### src/rtl/mem_io_responder_if.sv
// Bus, loader and port signals between the CPU-side controller and the memory responder.
// Pure wiring, no latency.
// Output port uses valid/ready; input port uses valid/ready with the responder holding one byte.
interface mem_io_responder_if;
    logic [7:0] addr;
    logic [7:0] wdata;
    logic       write;
    logic [7:0] rdata;
    logic [7:0] out_data;
    logic       out_valid;
    logic       out_ready;
    logic [7:0] in_data;
    logic       in_valid;
    logic       in_ready;
    logic       load_en;
    logic [7:0] load_addr;
    logic [7:0] load_data;
    logic       cpu_rst;

    // Controller / loader / port peers side
    modport master (
        output addr, wdata, write, out_ready, in_data, in_valid,
               load_en, load_addr, load_data,
        input  rdata, out_data, out_valid, in_ready, cpu_rst
    );

    // Responder side
    modport slave (
        input  addr, wdata, write, out_ready, in_data, in_valid,
               load_en, load_addr, load_data,
        output rdata, out_data, out_valid, in_ready, cpu_rst
    );
endinterface

### src/rtl/mem_io_responder.sv
// 256x8 RAM responder with an overlaid I/O page (OUT, IN, STATUS, TIMER) and a boot loader port.
// Reads are combinational (zero latency); writes and flag updates take effect on the clk edge.
// Output port holds one byte until out_ready; input port refuses new data (in_ready=0) while full.
module mem_io_responder #(
    parameter logic [7:0] IO_BASE = 8'hF0
) (
    input  logic             clk,
    input  logic             rst,
    mem_io_responder_if.slave bus
);
    localparam logic [7:0] ADDR_OUT    = IO_BASE;
    localparam logic [7:0] ADDR_IN     = IO_BASE + 8'd1;
    localparam logic [7:0] ADDR_STATUS = IO_BASE + 8'd2;
    localparam logic [7:0] ADDR_TIMER  = IO_BASE + 8'd3;

    logic [7:0] mem [256];
    logic [7:0] out_data;
    logic       out_valid;
    logic [7:0] in_hold;
    logic       in_full;
    logic       overrun;
    logic [7:0] timer;
    logic       cpu_rst;

    // A bus write only counts when the loader is idle; the loader owns RAM otherwise.
    logic bus_wr;
    logic is_io;
    assign bus_wr = bus.write && !bus.load_en;
    assign is_io  = (bus.addr >= IO_BASE);

    // RAM write port: loader has priority and reaches every location, including the shadowed I/O range.
    always_ff @(posedge clk) begin
        if (bus.load_en)
            mem[bus.load_addr] <= bus.load_data;
        else if (bus.write && !is_io)
            mem[bus.addr] <= bus.wdata;
    end

    // I/O page registers, port handshakes, timer and CPU reset.
    always_ff @(posedge clk or posedge rst) begin
        if (rst) begin
            out_data  <= 8'h00;
            out_valid <= 1'b0;
            in_hold   <= 8'h00;
            in_full   <= 1'b0;
            overrun   <= 1'b0;
            timer     <= 8'h00;
            cpu_rst   <= 1'b1;
        end else begin
            cpu_rst <= bus.load_en;

            // Consumer took the byte; out_data keeps its last value for readback.
            if (out_valid && bus.out_ready)
                out_valid <= 1'b0;

            if (bus_wr && bus.addr == ADDR_OUT) begin
                if (out_valid)
                    overrun <= 1'b1;
                else begin
                    out_data  <= bus.wdata;
                    out_valid <= 1'b1;
                end
            end

            // Status clears; an offer arriving while full is not taken this edge because in_ready was low.
            if (bus_wr && bus.addr == ADDR_STATUS) begin
                if (bus.wdata[0])
                    in_full <= 1'b0;
                if (bus.wdata[2])
                    overrun <= 1'b0;
            end

            if (bus.in_valid && !in_full) begin
                in_hold <= bus.in_data;
                in_full <= 1'b1;
            end

            // A timer write replaces this cycle's increment.
            if (bus_wr && bus.addr == ADDR_TIMER)
                timer <= bus.wdata;
            else
                timer <= timer + 8'd1;
        end
    end

    // Combinational read mux; reads never change state.
    always_comb begin
        bus.rdata = 8'h00;
        if (!is_io)
            bus.rdata = mem[bus.addr];
        else if (bus.addr == ADDR_OUT)
            bus.rdata = out_data;
        else if (bus.addr == ADDR_IN)
            bus.rdata = in_hold;
        else if (bus.addr == ADDR_STATUS)
            bus.rdata = {5'b0, overrun, out_valid, in_full};
        else if (bus.addr == ADDR_TIMER)
            bus.rdata = timer;
    end

    assign bus.out_data  = out_data;
    assign bus.out_valid = out_valid;
    assign bus.in_ready  = !in_full;
    assign bus.cpu_rst   = cpu_rst;
endmodule

### src/flat_wrapper.sv
// flat-port wrapper written by rule: the top's interface ports become plain ports
module mem_io_responder_flat 
#(
    parameter logic [7:0] IO_BASE = 8'hF0
)
  (clk, rst, bus_addr, bus_wdata, bus_write, bus_out_ready, bus_in_data, bus_in_valid, bus_load_en, bus_load_addr, bus_load_data, bus_rdata, bus_out_data, bus_out_valid, bus_in_ready, bus_cpu_rst);
  mem_io_responder_if bus_i ();
  input  logic clk;
  input  logic rst;
  input wire logic [$bits(bus_i.addr)-1:0] bus_addr;
  input wire logic [$bits(bus_i.wdata)-1:0] bus_wdata;
  input wire logic [$bits(bus_i.write)-1:0] bus_write;
  input wire logic [$bits(bus_i.out_ready)-1:0] bus_out_ready;
  input wire logic [$bits(bus_i.in_data)-1:0] bus_in_data;
  input wire logic [$bits(bus_i.in_valid)-1:0] bus_in_valid;
  input wire logic [$bits(bus_i.load_en)-1:0] bus_load_en;
  input wire logic [$bits(bus_i.load_addr)-1:0] bus_load_addr;
  input wire logic [$bits(bus_i.load_data)-1:0] bus_load_data;
  output wire logic [$bits(bus_i.rdata)-1:0] bus_rdata;
  output wire logic [$bits(bus_i.out_data)-1:0] bus_out_data;
  output wire logic [$bits(bus_i.out_valid)-1:0] bus_out_valid;
  output wire logic [$bits(bus_i.in_ready)-1:0] bus_in_ready;
  output wire logic [$bits(bus_i.cpu_rst)-1:0] bus_cpu_rst;
  assign bus_i.addr = bus_addr;
  assign bus_i.wdata = bus_wdata;
  assign bus_i.write = bus_write;
  assign bus_i.out_ready = bus_out_ready;
  assign bus_i.in_data = bus_in_data;
  assign bus_i.in_valid = bus_in_valid;
  assign bus_i.load_en = bus_load_en;
  assign bus_i.load_addr = bus_load_addr;
  assign bus_i.load_data = bus_load_data;
  assign bus_rdata = bus_i.rdata;
  assign bus_out_data = bus_i.out_data;
  assign bus_out_valid = bus_i.out_valid;
  assign bus_in_ready = bus_i.in_ready;
  assign bus_cpu_rst = bus_i.cpu_rst;
  mem_io_responder #(.IO_BASE(IO_BASE)) u_core (.clk(clk), .rst(rst), .bus(bus_i));
endmodule
### config.mk
export PLATFORM = asap7
export DESIGN_NAME = mem_io_responder_flat
export DESIGN_NICKNAME = d
export VERILOG_FILES = /design/src/rtl/mem_io_responder_if.sv /design/src/rtl/mem_io_responder.sv /design/src/flat_wrapper.sv
export SDC_FILE = /design/constraint.sdc
export NUM_CORES = 2
export LEC_CHECK = 0
export ABC_AREA = 1
export BUFFER_PORTS_ARGS = -buffer_cell BUFx2_ASAP7_75t_R
export CAP_MARGIN = 20
export CORE_ASPECT_RATIO = 0.75
export CORE_MARGIN = 1
export CORE_UTILIZATION = 63
export CORNER = TC
export CTS_BUF_LIST = BUFx8_ASAP7_75t_R
export CTS_CLUSTER_SIZE = 40
export DETAILED_ROUTE_END_ITERATION = 12
export GPL_ROUTABILITY_DRIVEN = 0
export HOLD_SLACK_MARGIN = 10.0
export PLACE_DENSITY = 0.82
export SETUP_SLACK_MARGIN = 30.0
export SKIP_CTS_REPAIR_TIMING = 1
export SYNTH_ARGS = -nofsm -noshare
export SYNTH_HDL_FRONTEND = slang
export SYNTH_SLANG_ARGS = --single-unit
### constraint.sdc
# times in ps, capacitances in fF
create_clock -name clk -period 705 [get_ports clk]
set_input_delay 70.5 -clock clk [delete_from_list [all_inputs] [get_ports clk]]
set_output_delay 70.5 -clock clk [all_outputs]
set_load 0.5 [all_outputs]
==> results_dict.tcl <==
set metrics [dict create \
    status "finished with violations" \
    failed_checks "max-slew violations" \
    cts.root.buffer_cell "BUFx8" \
    fp.coreArea_um2 2290 \
    initial_core_util_pct 63.4 \
    crit_path_cell_trace "BUFx3 > BUFx10 > INVx4 > BUFx3 > NAND3x1 > NOR2x1 > OAI21x1 > OAI21x1 > NOR2x1 > NOR2x1 > OAI21x1 > BUFx2" \
    slew_headroom_pct -3.23 \
    crit_type "in -> out" \
    hold_violations 0 \
    drt-initial-drc-count 1998 \
    cts_buffer_depth 4 \
    whs_path_depth 5 \
    clock_sinks 2076 \
    final_area_um2 1480 \
    grt_max_degree 117 \
    die_w_um 57.4 \
    drtPass1Iterations 6 \
    end_kind "output port" \
    fmax_mhz 1480 \
    required_ps 635 \
    crit_path_start_kind "input pin" \
    ff2ff_setup_slack_ps 431 \
    ys_seq_area_share_pct 41.9 \
    fill_cells 10900 \
    netlist_area_um2 1450 \
    cts_tree "done" \
    ios 65 \
    synthArstFlopShare_pct 1.35 \
    mostFrequentLayoutCell "NAND2x1" \
    syn2layout_area_growth_pct 2.23 \
    route.antenna.remaining_nets 0 \
    final_nets 10600 \
    rows 153 \
    final_util_pct 64.8 \
    postSynthAreaPerCell_um2 0.134 \
    cp_top_family "buffers and inverters" \
    seqCellArea_um2 608 \
    drc 0 \
    track_usage_pct 15.7 \
    drive_gt1_share_pct 24.7 \
    worstPathArrival_ps 607 \
    layout_common_cells "NAND2x1 (2447), DFFHQNx1 (2048), OA21x2 (1737)" \
    dpl.hpwl_um 21100 \
    rsz0062_at_grt "no" \
    ir_drop_mv 2.57 \
    cts_made_buffers 227 \
    via_per_inst 8.83 \
    slew_violations 8 \
    setup_tns_ps 0 \
    cpMaxStageDelayCell "INVx4" \
    gr-total-overflow 0 \
    p_leak_uw 1.37 \
    yosys_most_used_dff "DFFHQNx1" \
    fin_crit_ps 677 \
    netlist_instances 10800 \
    hold_path_end "u_core.timer[6]" \
    grt_pass1_vias 85200 \
    numPortBuffers 64 \
    place_ws_ps 42.1 \
    diodes 0 \
    min_from "bus_wdata[6]" \
    maxCapViolations 0 \
    wl_per_cell_um 3.04 \
    clk_latency_ps 131 \
    finClkSkew_ps 5.68 \
    critPathBufInv 5 \
    r2r-end "u_core.timer[7]" \
    fin_ws_ps 27.9 \
    synth_seq_cells 2076 \
    dr_total_vias 98400 \
    fin_crit_sh_pct 96.0 \
    grt_pass1_wl_um 49900 \
    path_clk_slew_ps 17 \
    die_h_um 43.6 \
    finalSetupViolCount 0 \
    dpl_cell_area_um2 1420 \
    multi_input_area_um2 739 \
    cpPeakStageDelay_ps 89 \
    htreeDepth 4 \
    die-area_um2 2500 \
    hold_path.class "in -> reg" \
    yosys_warnings 1 \
    reg2reg_depth 6 \
    cp_max_fo 65 \
    tightest_slew_ps 330 \
    regToRegStartpoint "u_core.timer[0]" \
    synth_cell_types 37 \
    wirelength_um 33900 \
    powerDensity_nw_per_um2 5750 \
]
==> state kept, by name (all words and copies together), names as in the netlist <==
| signal | cells |
|---|---|
| u_core.mem | 2048 |
| u_core.bus.out_data | 8 |
| u_core.in_hold | 8 |
| u_core.timer | 8 |
| u_core.bus.cpu_rst | 1 |
| u_core.bus.out_valid | 1 |
| u_core.in_full | 1 |
| u_core.overrun | 1 |
==> worst max-delay path by stage <==
stage                start           endpoint  slack (ps)  cells after the start
3_3_place_gp   bus_addr[0]       bus_rdata[0]          56                     14
4_1_cts        bus_addr[0]       bus_rdata[6]          56                     14
2_1_floorplan  bus_addr[0]       bus_rdata[5]         230                     15
6_report       bus_addr[4]       bus_rdata[6]          28                     12
5_1_grt        bus_addr[0]       bus_rdata[3]          40                     15
3_5_place_dp   bus_addr[6]  u_core.mem[36][7]          42                     12
==> cell type report <==
cell class                      instances  share of cell area, %
Timing Repair Buffer                  351                   2.48
Tap cell                              461                  0.906
Sequential cell                      2076                   41.0
Clock inverter                        100                  0.323
Inverter                              709                   2.11
Clock buffer                          284                   3.35
Tie cell                               28                 0.0825
Multi-Input combinational cell       7143                   49.8
==> layer usage <==
layer / GRT usage (%) / wire [um] / up-vias
M1: - / - / 35500
M4: 4.08 / 5330 / 704
M3: 29.9 / 15500 / 7815
M2: 40.4 / 12200 / 54400
M5: 2.66 / 893 / 21
M7: 0 / 2 / -
M6: 0 / 20 / 8
==> cell families after synthesis <==
| kind of cell | synth area share [%] |
|---|---|
| flip-flops | 41.9 |
| XOR/XNOR | 0.0110 |
| buffers and inverters | 7.24 |
| AND/OR/NAND/NOR | 21.2 |
| other | 0.00301 |
| AO/OA/AOI/OAI | 29.7 |
==> cells in the mapped netlist, types with 117 or more instances <==
library cell  number  area (um2)
DFFHQNx1        2048         597
AND3x1           329        28.8
NAND3x1          117        18.8
OA21x2          1737         177
OAI22x1          650        94.8
OAI21x1          686        80.0
INVx1            704        30.8
BUFx2            654        47.7
NAND2x2          125        18.2
AO21x1           384        33.6
NAND2x1         2448         214
NOR2x1           163        14.3
BUFx3            189        16.5
AOI21x1          292        34.1
==> report_power, final <==
part / internal (uW) / leakage, uW / switching [uW]
clock network: 1390 / 0.0711 / 1230
logic: 715 / 0.849 / 804
registers: 4120 / 0.448 / 280
==> worst min-delay path, cell delays in order <==
cell and delay (ps):
BUFx2 15, BUFx2 17, BUFx2 20, BUFx2 20, AO32x1 22
==> metrics by stage <==
step           hold slack (ps)  power (uW)  instances
6_report                  21.3        8530      11200
4_1_cts                  -73.6        8480      11100
3_5_place_dp              64.6        5990      10700
5_1_grt                   10.0        8700      11200
3_3_place_gp              64.3        5960      10700
2_1_floorplan             60.1        5790      10900
Note: power is estimated with default switching activity, not from simulation.
